## src/rtl/mult_pipe_sgn.sv

```systemverilog
// Pipelined WIDTHA x WIDTHB multiplier with per-operand signedness and valid/ready flow control.
// Define MULT_ACC_EN to add the acc_clr input, ACC output and final-stage accumulator.
module mult_pipe_sgn #(
  parameter int unsigned WIDTHA = 16,
  parameter int unsigned WIDTHB = 24,
  parameter int unsigned STAGES = 4,
  parameter int unsigned ACCW   = WIDTHA + WIDTHB + 8
) (
  input  logic                     clk,
  input  logic                     rst_n,
  input  logic                     in_valid,
  output logic                     in_ready,
  input  logic [WIDTHA-1:0]        A,
  input  logic [WIDTHB-1:0]        B,
  input  logic                     a_signed,
  input  logic                     b_signed,
  output logic                     out_valid,
  input  logic                     out_ready,
  output logic [WIDTHA+WIDTHB-1:0] RES,
  output logic                     res_signed
`ifdef MULT_ACC_EN
  ,
  input  logic                     acc_clr,
  output logic [ACCW-1:0]          ACC
`endif
);

  localparam int unsigned PW = WIDTHA + WIDTHB;
  localparam int unsigned ND = STAGES - 1;

  if (WIDTHA < 2 || WIDTHB < 2 || STAGES < 2 || ACCW < WIDTHA + WIDTHB) begin : g_bad_param
    $error("mult_pipe_sgn: illegal parameter combination");
  end

  logic                   stall;
  logic                   adv;
  logic [WIDTHA:0]        ea_q, ea_d;
  logic [WIDTHB:0]        eb_q, eb_d;
  logic [STAGES-1:0]      vld_q, vld_d;
  logic [STAGES-1:0]      sgn_q, sgn_d;
  logic [ND-1:0][PW-1:0]  prod_q, prod_d;
  logic [PW-1:0]          prod;

  assign out_valid  = vld_q[STAGES-1];
  assign stall      = out_valid & ~out_ready;
  assign adv        = ~stall;
  assign in_ready   = adv;
  assign RES        = prod_q[ND-1];
  assign res_signed = sgn_q[STAGES-1];

  // Only the low PW bits of the product are kept, so PW-bit sign-extended operands suffice.
  assign prod = {{(WIDTHB-1){ea_q[WIDTHA]}}, ea_q} * {{(WIDTHA-1){eb_q[WIDTHB]}}, eb_q};

  always_comb begin
    ea_d   = ea_q;
    eb_d   = eb_q;
    vld_d  = vld_q;
    sgn_d  = sgn_q;
    prod_d = prod_q;
    if (adv) begin
      ea_d      = {a_signed & A[WIDTHA-1], A};
      eb_d      = {b_signed & B[WIDTHB-1], B};
      vld_d     = {vld_q[STAGES-2:0], in_valid};
      sgn_d     = {sgn_q[STAGES-2:0], a_signed | b_signed};
      prod_d[0] = prod;
      for (int unsigned k = 1; k < ND; k++) begin
        prod_d[k] = prod_q[k-1];
      end
    end
  end

  always_ff @(posedge clk or negedge rst_n) begin
    if (!rst_n) begin
      ea_q   <= '0;
      eb_q   <= '0;
      vld_q  <= '0;
      sgn_q  <= '0;
      prod_q <= '0;
    end else begin
      ea_q   <= ea_d;
      eb_q   <= eb_d;
      vld_q  <= vld_d;
      sgn_q  <= sgn_d;
      prod_q <= prod_d;
    end
  end

`ifdef MULT_ACC_EN
  // clr only needs to reach the input of the final stage, where it is consumed.
  logic [STAGES-2:0] clr_q, clr_d;
  logic [ACCW-1:0]   acc_q, acc_d;
  logic [ACCW-1:0]   res_ext;

  assign ACC = acc_q;

  always_comb begin
    clr_d   = clr_q;
    acc_d   = acc_q;
    res_ext = sgn_d[STAGES-1] ? ACCW'($signed(prod_d[ND-1])) : ACCW'(prod_d[ND-1]);
    if (adv) begin
      clr_d[0] = acc_clr;
      for (int unsigned k = 1; k < STAGES - 1; k++) begin
        clr_d[k] = clr_q[k-1];
      end
      if (vld_d[STAGES-1]) begin
        acc_d = clr_q[STAGES-2] ? res_ext : acc_q + res_ext;
      end
    end
  end

  always_ff @(posedge clk or negedge rst_n) begin
    if (!rst_n) begin
      clr_q <= '0;
      acc_q <= '0;
    end else begin
      clr_q <= clr_d;
      acc_q <= acc_d;
    end
  end
`endif

endmodule

```

## config.mk

```make
export PLATFORM = asap7
export DESIGN_NAME = mult_pipe_sgn
export DESIGN_NICKNAME = d
export VERILOG_FILES = /design/src/rtl/mult_pipe_sgn.sv
export SDC_FILE = /design/constraint.sdc
export NUM_CORES = 1
export LEC_CHECK = 0
export BUFFER_PORTS_ARGS = -buffer_cell BUFx4_ASAP7_75t_R
export CAP_MARGIN = 20
export CORE_ASPECT_RATIO = 1.75
export CORE_UTILIZATION = 25
export CORNER = WC
export DETAILED_ROUTE_END_ITERATION = 10
export GPL_TIMING_DRIVEN = 0
export PLACE_DENSITY_LB_ADDON = 0.15
export SYNTH_ARGS = -nofsm -noshare
export SYNTH_HDL_FRONTEND = slang
export SYNTH_SLANG_ARGS = --single-unit
```

## constraint.sdc

```tcl
# times in ps, capacitances in fF
create_clock -name clk -period 2060 [get_ports clk]
set_input_delay 0 -clock clk [delete_from_list [all_inputs] [get_ports clk]]
set_output_delay 0 -clock clk [all_outputs]
set_load 2 [all_outputs]
```

# Yosys cells after proc, flatten, opt, wreduce, memory -nomap -nowiden
# Index checks and enable logic that the tools add are counted.
# word_totals
elab_cells,14
mem_count,0
reg_bits,170
mem_bits_ro,0
inputBits,46
ramBits,0
latchBits,0
output_inout_bits,43
# classes
n_lt_le_gt_ge,0
n_addsub,0
div_mod_pow,0
mul,1
n_reduce_logical,0
eq_ne,0
n_bitwise,6
n_mux,0
n_shift,0
# op_table
op,n
17-bit by 25-bit multiplier with 40-bit output,1
1-bit bitwise AND,3
1-bit inverter,2
1-bit bitwise OR,1

# Longest topological paths before layout
# Gate-level depths: netlist of run 1.
# logic_depth
depth_word,3
ltp_mapped,27
mapped_depth_nobuf,25

# Worst setup path after synthesis of run 1
# No wires, ideal clock.
# synth_path
path_kind,reg-to-reg
startpoint,reg ea_q[3]
endpoint,reg prod_q[37] (netlist name)
stages_incl_launch_ff,24
setup_time_ps,34.1
t_required_ps,2025.9
synth_period_minus_slack_ps,1365.2
arrival_ps,1331.1
path_slack_ps,694.8
n_path_buf,2
cell_sequence,DFFASRHQNx1 > BUFx2 > XNOR2x2 > XOR2x2 > NAND2x1 > BUFx2 > XNOR2x2 > INVx1 > FAx1 > INVx1 > FAx1 > INVx1 > FAx1 > INVx1 > FAx1 > XOR2x2 > NAND2x1 > OA21x2 > MAJx2 > OA21x2 > OA21x2 > OR3x1 > OAI21x1 > OR3x1
# synth_between
elab_chain_len,1
# synth_rtl
item,line,source
"start, declared",37,"logic [WIDTHA:0] ea_q, ea_d;"
"start signal, assigned",74,ea_q <= '0;
"start signal, assigned",80,ea_q <= ea_d;
17-bit by 25-bit multiplier with 40-bit output,52,"assign prod = {{(WIDTHB-1){ea_q[WIDTHA]}}, ea_q} * {{(WIDTHA-1){eb_q[WIDTHB]}}, eb_q};"
"end signal, assigned",84,prod_q <= prod_d;
"end, declared",41,"logic [ND-1:0][PW-1:0] prod_q, prod_d;"
# No other way between the ends.
# A chain may end at the register's enable or synchronous reset.

# Worst setup path in the final report of run 1
# layout_path
startpoint,reg ea_q[6]
endpoint,reg prod_q[36] (netlist name)
# Same word-level chain as after synthesis.

==> summary.txt, run 1 <==
status -> completed
Sink Count -> 170
setup TNS -> 0 ps
Vias -> 22000
Buf/Inv on CP -> 8
Mapped Area -> 324 sq um
1st-iter DRT viols -> 450
worst-case reg-to-reg path depth -> 23
Clock Latency Late Sink -> 119 ps
gr ovfl total -> 0
drc violations -> 0
crit path kind -> register to register
FP Rows -> 176
min-delay src -> a_signed
H-tree Lvls -> 4
Initial Utilization -> 25.1%
Port Buffers -> 88
syn avg cell area -> 0.117 sq um
hold-critical path depth -> 5
post-route minimum period -> 1641 ps
most common cell after layout, fill and taps aside -> INVx1
gp weighted congestion -> 0.598
CTS tree -> done
unrepaired setup endpoints after global routing -> no
most frequent cells in the layout -> INVx1 (710), NOR2x1 (445), FAx1 (372)
DRT Pass-1 Iters -> 4
pin count of the biggest net entering global routing -> 59
Critical Path Sink Type -> register
relative slew slack -> 7.72%
Max Buffers Root-to-Sink -> 2
gr usage total -> 8.18%
Final Slew Violations -> 0
pre-CTS setup slack -> 454 ps
Resized cells post-CTS -> 0
number of library cell types mapped by synthesis -> 39
Max Fanout on Critical Path -> 10
drt total wl -> 9580 um
Crit-path slowest cell -> FAx1
hpwl dp -> 8230 um
width of the die -> 29.2 um
Post-CTS Setup Inserts -> 0
Startpoint Class -> register
IO Pins -> 89
via/cell ratio -> 6.02
Chip Height -> 49.6 um
Hold Buf Count CTS -> 134
Slew @ Worst Pin -> 295 ps
PnR worst setup slack -> 419 ps
sequential share of the synthesized area -> 19.9%
Synth async-reset ratio -> 100%
first-pass GRT wire length -> 14000 um
# Max-Cap Violations -> 0
worst r2r dst -> prod_q[36]$_DFFE_PN0N_
Tcrit/Tclk final -> 79.7%
layout cell share with drive strength beyond 1 -> 30.7%
worst r2r src -> ea_q[6]$_DFFE_PN0N_
Num CTS Buffers -> 17
ANT nets after route -> 0
Peak Freq -> 609 MHz
Fin. Hold Viols -> 0
clk slew on worst S/H paths -> 21 ps
diode count -> 0
vias in the first global route -> 21600
cell mode on critical path -> FAx1
synthesis warning total -> 1
Hold Path End -> ea_q[16]$_DFFE_PN0N_
Syn-to-layout area delta -> 15.9%
Final Skew -> 29.1 ps
final setup fails -> 0
Worst EP required -> 2150 ps
reg-to-reg slack, setup -> 419 ps
Worst path max stage delay -> 224 ps
Layout Nets -> 3614
crit path cell chain -> BUFx2 -> BUFx2 -> NOR2x1 -> FAx1 -> INVx1 -> FAx1 -> INVx1 -> FAx1 -> INVx1 -> FAx1 -> INVx1 -> FAx1 -> INVx1 -> FAx1 -> XOR2x2 -> AND2x2 -> NAND2x1 -> OR4x1 -> AO21x1 -> AO21x1 -> AO21x1 -> OA211x2 -> BUFx2
Yosys reg bits -> 170
DR WL/cell -> 2.63 um
Hold Path Class -> input port to register
die area -> 1450 sq um
Clock Tree Root -> BUFx16f
CORE AREA -> 1290 sq um
synthesized instance count -> 2775
Post-synth top flop -> DFFASRHQNx1
crit-path leading delay family -> adder cells
worst path arrival time -> 1731 ps
==> Yosys cell counts, drive strengths merged (3+ instances only) <==
master | number | area [sq um]
INV | 710 | 31.1
NOR2 | 447 | 39.2
FA | 372 | 75.9
BUF | 191 | 14.1
DFFASRHQN | 170 | 64.4
AND2 | 113 | 9.89
XNOR2 | 103 | 16.5
OR2 | 98 | 8.57
NAND2 | 94 | 8.22
AO21 | 92 | 8.05
OA21 | 77 | 7.86
XOR2 | 61 | 9.78
MAJ | 57 | 7.48
AOI21 | 47 | 5.48
OR3 | 32 | 2.80
OAI21 | 22 | 2.57
AND3 | 19 | 1.66
OR4 | 12 | 1.22
AO221 | 10 | 1.46
OA211 | 8 | 0.933
AND4 | 7 | 0.714
OA31 | 6 | 1.31
AOI211 | 5 | 0.875
NOR3 | 5 | 0.933
AND5 | 3 | 0.350
==> registers in the layout, summed over array words and instances, names as in the netlist <==
| name | flops |
|---|---|
| vld_q | 4 |
| RES | 40 |
| sgn_q | 4 |
| ea_q | 17 |
| eb_q | 25 |
| prod_q | 80 |
==> tightest hold or removal path: cells and delay by family <==
family | cells | cell delay [ps]
AOI/OAI and AO/OA | 1 | 26
buffers and inverters | 3 | 93
and+or+nand+nor | 1 | 24
==> stage by stage <==
stage | instances | utilization [%] | area, sq um | hold slack, ps
after floorplan | 2944 | - | 331 | -28.2
after global placement | 3473 | 27.4 | 353 | 48.3
after detailed placement | 3476 | 27.5 | 354 | 2.85
after CTS | 3642 | 29.0 | 375 | 4.50
after global routing | 3650 | 29.1 | 375 | 3.74
final | 3650 | 29.1 | 375 | 9.53
==> cell families (layout without fill, tap and decap cells) <==
logic type | count (synthesis) | in the layout | share of synthesized area, %
AO/OA/AOI/OAI | 277 | 277 | 9.38
XOR/XNOR | 164 | 164 | 8.13
adder cells (fa/ha/maj) | 429 | 429 | 25.8
buffers and inverters | 901 | 1166 | 14.0
flip-flops | 170 | 170 | 19.9
other | 1 | 170 | 0.0135
AND/OR/NAND/NOR | 833 | 833 | 22.9
==> worst max path at each step <==
stage	startpoint	slack (ps)	to	depth (start not counted)
floorplan	ea_q[3]$_DFFE_PN0N_	695	prod_q[37]$_DFFE_PN0N_	23
global placement	ea_q[6]$_DFFE_PN0N_	444	prod_q[36]$_DFFE_PN0N_	23
detailed placement	ea_q[5]$_DFFE_PN0N_	454	prod_q[36]$_DFFE_PN0N_	23
CTS	ea_q[5]$_DFFE_PN0N_	451	prod_q[36]$_DFFE_PN0N_	23
global route	ea_q[6]$_DFFE_PN0N_	375	prod_q[36]$_DFFE_PN0N_	23
finish	ea_q[6]$_DFFE_PN0N_	419	prod_q[36]$_DFFE_PN0N_	23
==> area by class of cell <==
| type | instances | area [sq um] |
|---|---|---|
| tie | 170 | 7.44 |
| tap | 441 | 12.9 |
| clock inverter | 13 | 2.71 |
| inverter | 710 | 31.1 |
| clock buffer | 19 | 7.70 |
| sequential | 170 | 64.4 |
| fill | 6543 | 916 |
| timing repair buffer | 233 | 20.7 |
| multi-input combinational | 1703 | 214 |
| buffer | 191 | 14.1 |
==> metal layers <==
metal | track usage [%] | share of wire, % | vias up | wire length, um
M1 | - | - | 7855 | -
M2 | 15.3 | 33 | 13400 | 3160
M3 | 20.7 | 62 | 637 | 5900
M4 | 1.10 | 3.4 | 89 | 322
M5 | 1.64 | 2.1 | 0 | 202
M6 | 0 | 0 | 0 | 0
M7 | 0 | 0 | - | 0
Power of run 1 is left out: the tool's default activity adds up to more than one toggle a clock period on the data nets, which glitch-free logic cannot reach.
==> inputs of run 2 (changes only) <==
- clock period: 2060 -> 1650 ps (I/O delays scaled with it)
==> run 2 against run 1 <==
  * Sequential cell count is the same
  * Routed wire length is essentially flat
  * Core utilization is essentially flat
  * Critical endpoint unchanged
==> summary.txt, run 2 (synthesized netlist as in run 1, its figures left out) <==
diode count -> 0 (unchanged)
hpwl dp -> 8230 um (unchanged)
Syn-to-layout area delta -> 16.0% (was 15.9%)
Resized cells post-CTS -> 0 (unchanged)
Sink Count -> 170 (unchanged)
Slew @ Worst Pin -> 281 ps (was 295 ps)
first-pass GRT wire length -> 14000 um (unchanged)
pin count of the biggest net entering global routing -> 59 (unchanged)
post-route minimum period -> 1596 ps (was 1641 ps)
clk slew on worst S/H paths -> 22 ps (was 21 ps)
Top reg by flops -> prod_q (unchanged)
drt total wl -> 9580 um (about the same)
Startpoint Class -> register (unchanged)
most frequent cells in the layout -> INVx1 (710), NOR2x1 (445), FAx1 (372) (unchanged)
CORE AREA -> 1290 sq um (unchanged)
drc violations -> 0 (unchanged)
cell mode on critical path -> FAx1 (unchanged)
Port Buffers -> 88 (unchanged)
via/cell ratio -> 6.01 (was 6.02)
crit path kind -> register to register (unchanged)
DR WL/cell -> 2.62 um (was 2.63 um)
Max Buffers Root-to-Sink -> 2 (unchanged)
Final Slew Violations -> 0 (unchanged)
crit path cell chain -> BUFx2 -> BUFx2 -> NOR2x1 -> FAx1 -> INVx1 -> FAx1 -> INVx1 -> FAx1 -> INVx1 -> FAx1 -> INVx1 -> FAx1 -> INVx1 -> FAx1 -> XOR2x2 -> AND2x2 -> NAND2x1 -> OR4x1 -> AO21x1 -> AO21x1 -> AO21x1 -> OA211x2 -> BUFx2 (unchanged)
Critical Path Sink Type -> register (unchanged)
Peak Freq -> 627 MHz (was 609 MHz)
Crit-path slowest cell -> FAx1 (unchanged)
FP Rows -> 176 (unchanged)
layout cell share with drive strength beyond 1 -> 30.9% (was 30.7%)
Max Fanout on Critical Path -> 10 (unchanged)
Worst path max stage delay -> 211 ps (was 224 ps)
Hold Path Class -> input port to register (unchanged)
Layout Nets -> 3620 (was 3614)
most common cell after layout, fill and taps aside -> INVx1 (unchanged)
gr usage total -> 8.18% (unchanged)
1st-iter DRT viols -> 432 (was 450)
final setup fails -> 0 (unchanged)
Clock Latency Late Sink -> 119 ps (about the same)
worst path arrival time -> 1687 ps (was 1731 ps)
Initial Utilization -> 25.1% (unchanged)
H-tree Lvls -> 4 (unchanged)
max FFs per register -> 80 (unchanged)
Worst EP required -> 1741 ps (was 2150 ps)
ANT nets after route -> 0 (unchanged)
Vias -> 22000 (about the same)
Fin. Hold Viols -> 0 (unchanged)
width of the die -> 29.2 um (unchanged)
relative slew slack -> 12.2% (was 7.72%)
DRT Pass-1 Iters -> 4 (unchanged)
vias in the first global route -> 21600 (unchanged)
# Max-Cap Violations -> 0 (unchanged)
IO Pins -> 89 (unchanged)
setup TNS -> 0 ps (unchanged)
Num CTS Buffers -> 17 (unchanged)
CTS tree -> done (unchanged)
gp weighted congestion -> 0.598 (unchanged)
Chip Height -> 49.6 um (unchanged)
Final Skew -> 29.0 ps (was 29.1 ps)
gr ovfl total -> 0 (unchanged)
status -> completed (unchanged)
Tcrit/Tclk final -> 96.7% (was 79.7%)
Clock Tree Root -> BUFx16f (unchanged)
Fillers -> 6546 (was 6543)
unrepaired setup endpoints after global routing -> no (unchanged)
die area -> 1450 sq um (unchanged)
-- run 2: per-layer routing --
layer  global-route usage, %  part of all wire (%)  routed length [um]
M7                         0                     0                   0
M6                         0                     0                   0
M5                      1.64                   2.1                 205
M4                      1.10                   3.5                 334
M3                      20.7                    62                5900
M2                      15.3                    33                3150
-- run 2: critical path: cells and delay by family, from the launching register on --
family,cells,cell delay [ps]
fa+ha+maj,6,557
simple gates,4,177
flops,1,136
compound gates,4,217
buf+inv,8,368
xor+xnor,1,93
-- run 2: path summary, 6_finish.rpt --
| path | start | end | slack, ps | depth (start not counted) |
|---|---|---|---|---|
| max | ea_q[6]$_DFFE_PN0N_ | prod_q[36]$_DFFE_PN0N_ | 54 | 23 |
| min | a_signed | ea_q[16]$_DFFE_PN0N_ | 8 | 5 |
| max reg2reg | ea_q[6]$_DFFE_PN0N_ | prod_q[36]$_DFFE_PN0N_ | 54 | 23 |
| min reg2reg | prod_q[5]$_DFFE_PN0N_ | prod_q[45]$_DFFE_PN0N_ | 72 | 1 |
| max in group asynchronous | rst_n | prod_q[36]$_DFFE_PN0N_ | 1351 | 9 |
| min in group asynchronous | rst_n | eb_q[0]$_DFFE_PN0N_ | 9 | 6 |
-- run 2: area by class of cell --
cell class | count | area, sq um | area share, %
clock buffer | 19 | 7.70 | 2.05
inverter | 710 | 31.1 | 8.27
clock inverter | 13 | 2.71 | 0.722
timing repair buffer | 239 | 21.2 | 5.64
multi-input combinational | 1703 | 214 | 57.0
tap | 441 | 12.9 | 3.42
tie | 170 | 7.44 | 1.98
sequential | 170 | 64.4 | 17.2
buffer | 191 | 14.1 | 3.76
-- run 2: metrics by stage --
step	area [sq um]	instances	setup WS (ps)	utilization (%)	hold WS, ps
after floorplan	331	2944	285	-	-28.2
after global placement	353	3473	34.1	27.4	48.3
after detailed placement	354	3476	43.9	27.5	2.85
after CTS	375	3642	40.7	29.0	4.50
after global routing	376	3656	24.6	29.1	3.74
final	376	3656	53.9	29.1	7.56
-- run 2: what timing repair did --
item,CTS,global route
endpoints found under the hold margin,127,8
endpoints found under the setup margin,0,2
hold buffers,134,8
setup buffers,0,6
Power of run 2 is left out for the same reason.
==> inputs of run 3 (changes only) <==
- ABC_AREA: default -> 1
- CORE_MARGIN: default -> 1
- PLACE_DENSITY_LB_ADDON: 0.15 -> 0.08
==> run 3 against run 2 <==
  * Non-clock buffer count down 23
  * Final cell count up 0.14%
  * Clock-buffer cell count down 2
  * Clock skew down 17 ps
==> summary.txt, run 3 <==
most frequent cells after synthesis -> INVx1 (782), NOR2x1 (507), FAx1 (372) (was INVx1 (710), NOR2x1 (445), FAx1 (372))
Tcrit/Tclk final -> 89.2% (was 96.7%)
Hold Path Class -> input port to register (unchanged)
Post-synth top flop -> DFFASRHQNx1 (unchanged)
1st-iter DRT viols -> 515 (was 432)
Seq. cell area -> 64.4 sq um (unchanged)
Critical Path Sink Type -> register (unchanged)
final setup fails -> 0 (unchanged)
Slew @ Worst Pin -> 206 ps (was 281 ps)
most common cell after layout, fill and taps aside -> INVx1 (unchanged)
Port Buffers -> 88 (unchanged)
FP Rows -> 174 (was 176)
Peak Freq -> 679 MHz (was 627 MHz)
CORE AREA -> 1270 sq um (was 1290 sq um)
crit path kind -> register to register (unchanged)
relative slew slack -> 35.7% (was 12.2%)
Worst EP required -> 1710 ps (was 1741 ps)
Yosys top cell area share -> 23.8% (was 23.4%)
reg-to-reg slack, setup -> 178 ps (was 54 ps)
post-route minimum period -> 1472 ps (was 1596 ps)
vias in the first global route -> 21600 (about the same)
M4 Use GR -> 1.29% (was 1.10%)
Clock Tree Root -> BUFx16f (unchanged)
M3 GRT Util -> 20.7% (about the same)
Worst path max stage delay -> 159 ps (was 211 ps)
area of the multi-input gates -> 207 sq um (was 214 sq um)
Fillers -> 6439 (was 6546)
synthesized instance count -> 2801 (was 2775)
Max Fanout on Critical Path -> 10 (unchanged)
via/cell ratio -> 5.95 (was 6.01)
diode count -> 0 (unchanged)
H-tree Lvls -> 4 (unchanged)
die area -> 1430 sq um (was 1450 sq um)
worst-case reg-to-reg path depth -> 24 (was 23)
sequential share of the synthesized area -> 20.2% (was 19.9%)
DRT Pass-1 Iters -> 5 (was 4)
Post-CTS Setup Inserts -> 0 (unchanged)
Yosys reg bits -> 170 (unchanged)
pin count of the biggest net entering global routing -> 62 (was 59)
number of library cell types mapped by synthesis -> 36 (was 39)
Synth async-reset ratio -> 100% (unchanged)
Final Skew -> 11.7 ps (was 29.0 ps)
Vias -> 21800 (was 22000)
clk slew on worst S/H paths -> 20 ps (was 22 ps)
syn avg cell area -> 0.114 sq um (was 0.117 sq um)
layout cell share with drive strength beyond 1 -> 24.6% (was 30.9%)
crit-path leading delay family -> adder cells (unchanged)
width of the die -> 29.0 um (was 29.2 um)
Buf/Inv on CP -> 9 (was 8)
Fin. Hold Viols -> 0 (unchanged)
M2 Use GR -> 16.1% (was 15.3%)
DR WL/cell -> 2.59 um (was 2.62 um)
CTS tree -> done (unchanged)
worst r2r dst -> prod_q[31]$_DFFE_PN0N_ (was prod_q[36]$_DFFE_PN0N_)
Final Slew Violations -> 0 (unchanged)
first-pass GRT wire length -> 13900 um (was 14000 um)
dominant cell type by area after synthesis -> FAx1 (unchanged)
Num CTS Buffers -> 17 (unchanged)
Startpoint Class -> register (unchanged)
max FFs per register -> 80 (unchanged)
most common cell in the netlist -> INVx1 (unchanged)
gp weighted congestion -> 0.575 (was 0.598)
gr ovfl total -> 0 (unchanged)
area post-placement -> 350 sq um (was 354 sq um)
worst r2r src -> ea_q[11]$_DFFE_PN0N_ (was ea_q[6]$_DFFE_PN0N_)
hold-critical path depth -> 4 (was 5)
drt total wl -> 9500 um (was 9580 um)
Sink Count -> 170 (unchanged)
min-delay src -> A[12] (was a_signed)
crit path cell chain -> BUFx2 -> BUFx2 -> BUFx2 -> NOR2x1 -> FAx1 -> INVx1 -> FAx1 -> INVx1 -> FAx1 -> INVx1 -> FAx1 -> INVx1 -> FAx1 -> INVx1 -> FAx1 -> XOR2x2 -> AND2x2 -> INVx1 -> OA21x2 -> OAI21x1 -> AOI21x1 -> OAI21x1 -> XNOR2x1 -> AOI21x1 (was BUFx2 -> BUFx2 -> NOR2x1 -> FAx1 -> INVx1 -> FAx1 -> INVx1 -> FAx1 -> INVx1 -> FAx1 -> INVx1 -> FAx1 -> INVx1 -> FAx1 -> XOR2x2 -> AND2x2 -> NAND2x1 -> OR4x1 -> AO21x1 -> AO21x1 -> AO21x1 -> OA211x2 -> BUFx2)
Post-Layout Inst Area -> 370 sq um (was 376 sq um)
# Max-Cap Violations -> 0 (unchanged)
IO Pins -> 89 (unchanged)
gr usage total -> 8.27% (was 8.18%)
hpwl dp -> 8320 um (was 8230 um)
Top reg by flops -> prod_q (unchanged)
synth top area cells -> FAx1 (24%), DFFASRHQNx1 (20%), NOR2x1 (14%) (was FAx1 (23%), DFFASRHQNx1 (20%), NOR2x1 (12%))
synthesis warning total -> 1 (unchanged)
Clock Latency Late Sink -> 100 ps (was 119 ps)
Layout Nets -> 3630 (was 3620)
Crit-path slowest cell -> FAx1 (unchanged)
unrepaired setup endpoints after global routing -> no (unchanged)
Max Buffers Root-to-Sink -> 2 (unchanged)
setup TNS -> 0 ps (unchanged)
Chip Height -> 49.3 um (was 49.6 um)
most frequent cells in the layout -> INVx1 (782), NOR2x1 (507), FAx1 (372) (was INVx1 (710), NOR2x1 (445), FAx1 (372))
gr busiest metal -> M3 (unchanged)
Hold Path End -> ea_q[12]$_DFFE_PN0N_ (was ea_q[16]$_DFFE_PN0N_)
Mapped Area -> 320 sq um (was 324 sq um)
ANT nets after route -> 0 (unchanged)
worst path arrival time -> 1532 ps (was 1687 ps)
status -> completed (unchanged)
Hold Buf Count CTS -> 132 (was 134)
Syn-to-layout area delta -> 15.9% (was 16.0%)
drc violations -> 0 (unchanged)
Initial Utilization -> 25.2% (was 25.1%)
-- run 3: cell count changes in the layout (fill, tap and decap cells not counted), sizes merged, moves of 39 or more --
| cell | before | now |
|---|---|---|
| OR2 | 98 | 3 |
| AND2 | 113 | 158 |
| MAJ | 57 | 8 |
| XOR2 | 61 | 139 |
| XNOR2 | 103 | 34 |
| OAI21 | 22 | 61 |
| NOR2 | 447 | 512 |
| OA21 | 77 | 10 |
| INV | 717 | 793 |
| AO21 | 92 | 212 |
-- run 3: metal layers --
metal  up-vias  wire [um]
M1        7745          -
M2       13200       3130
M3         768       5790
M4          60        451
M5           0        124
M6           0          0
M7           -          0
-- run 3: logic make-up after synthesis --
kind of cell / Yosys count / synth area share [%]
buf+inv: 968 / 15.1
flops: 170 / 20.2
other cells: 1 / 0.0137
simple gates: 779 / 21.8
fa+ha+maj: 380 / 24.1
compound gates: 330 / 10.2
xor+xnor: 173 / 8.73
-- run 3: how the worst max path moves through the flow --
stage | cells after the start | start | slack (ps) | to
detailed placement | 24 | ea_q[11]$_DFFE_PN0N_ | 170 | prod_q[39]$_DFFE_PN0N_
global route | 24 | ea_q[11]$_DFFE_PN0N_ | 108 | prod_q[39]$_DFFE_PN0N_
finish | 24 | ea_q[11]$_DFFE_PN0N_ | 178 | prod_q[31]$_DFFE_PN0N_
floorplan | 25 | ea_q[2]$_DFFE_PN0N_ | 427 | prod_q[39]$_DFFE_PN0N_
global placement | 24 | ea_q[11]$_DFFE_PN0N_ | 172 | prod_q[39]$_DFFE_PN0N_
CTS | 24 | ea_q[11]$_DFFE_PN0N_ | 168 | prod_q[39]$_DFFE_PN0N_
-- run 3: area by class of cell --
| cell class | count | area share [%] |
|---|---|---|
| Buffer | 184 | 3.75 |
| Clock buffer | 17 | 1.98 |
| Clock inverter | 15 | 0.870 |
| Inverter | 784 | 9.27 |
| Multi-Input combinational cell | 1662 | 55.9 |
| Sequential cell | 170 | 17.4 |
| Tap cell | 436 | 3.43 |
| Tie cell | 170 | 2.01 |
| Timing Repair Buffer | 223 | 5.42 |
-- run 3: stage by stage --
stage / hold WS (ps) / worst slack (ps) / utilization, % / cells
global route: 4.26 / 108 / 29.2 / 3661
detailed placement: 35.4 / 170 / 27.6 / 3497
CTS: 0.0609 / 168 / 29.2 / 3661
finish: 8.18 / 178 / 29.2 / 3661
global placement: 48.6 / 172 / 27.5 / 3494
floorplan: -28.2 / 427 / - / 2970
-- run 3: tightest hold or removal path: cells and delay by family --
family          cells  cell delay [ps]
compound gates      1               31
buf+inv             3               94
Power of run 3 is left out for the same reason.
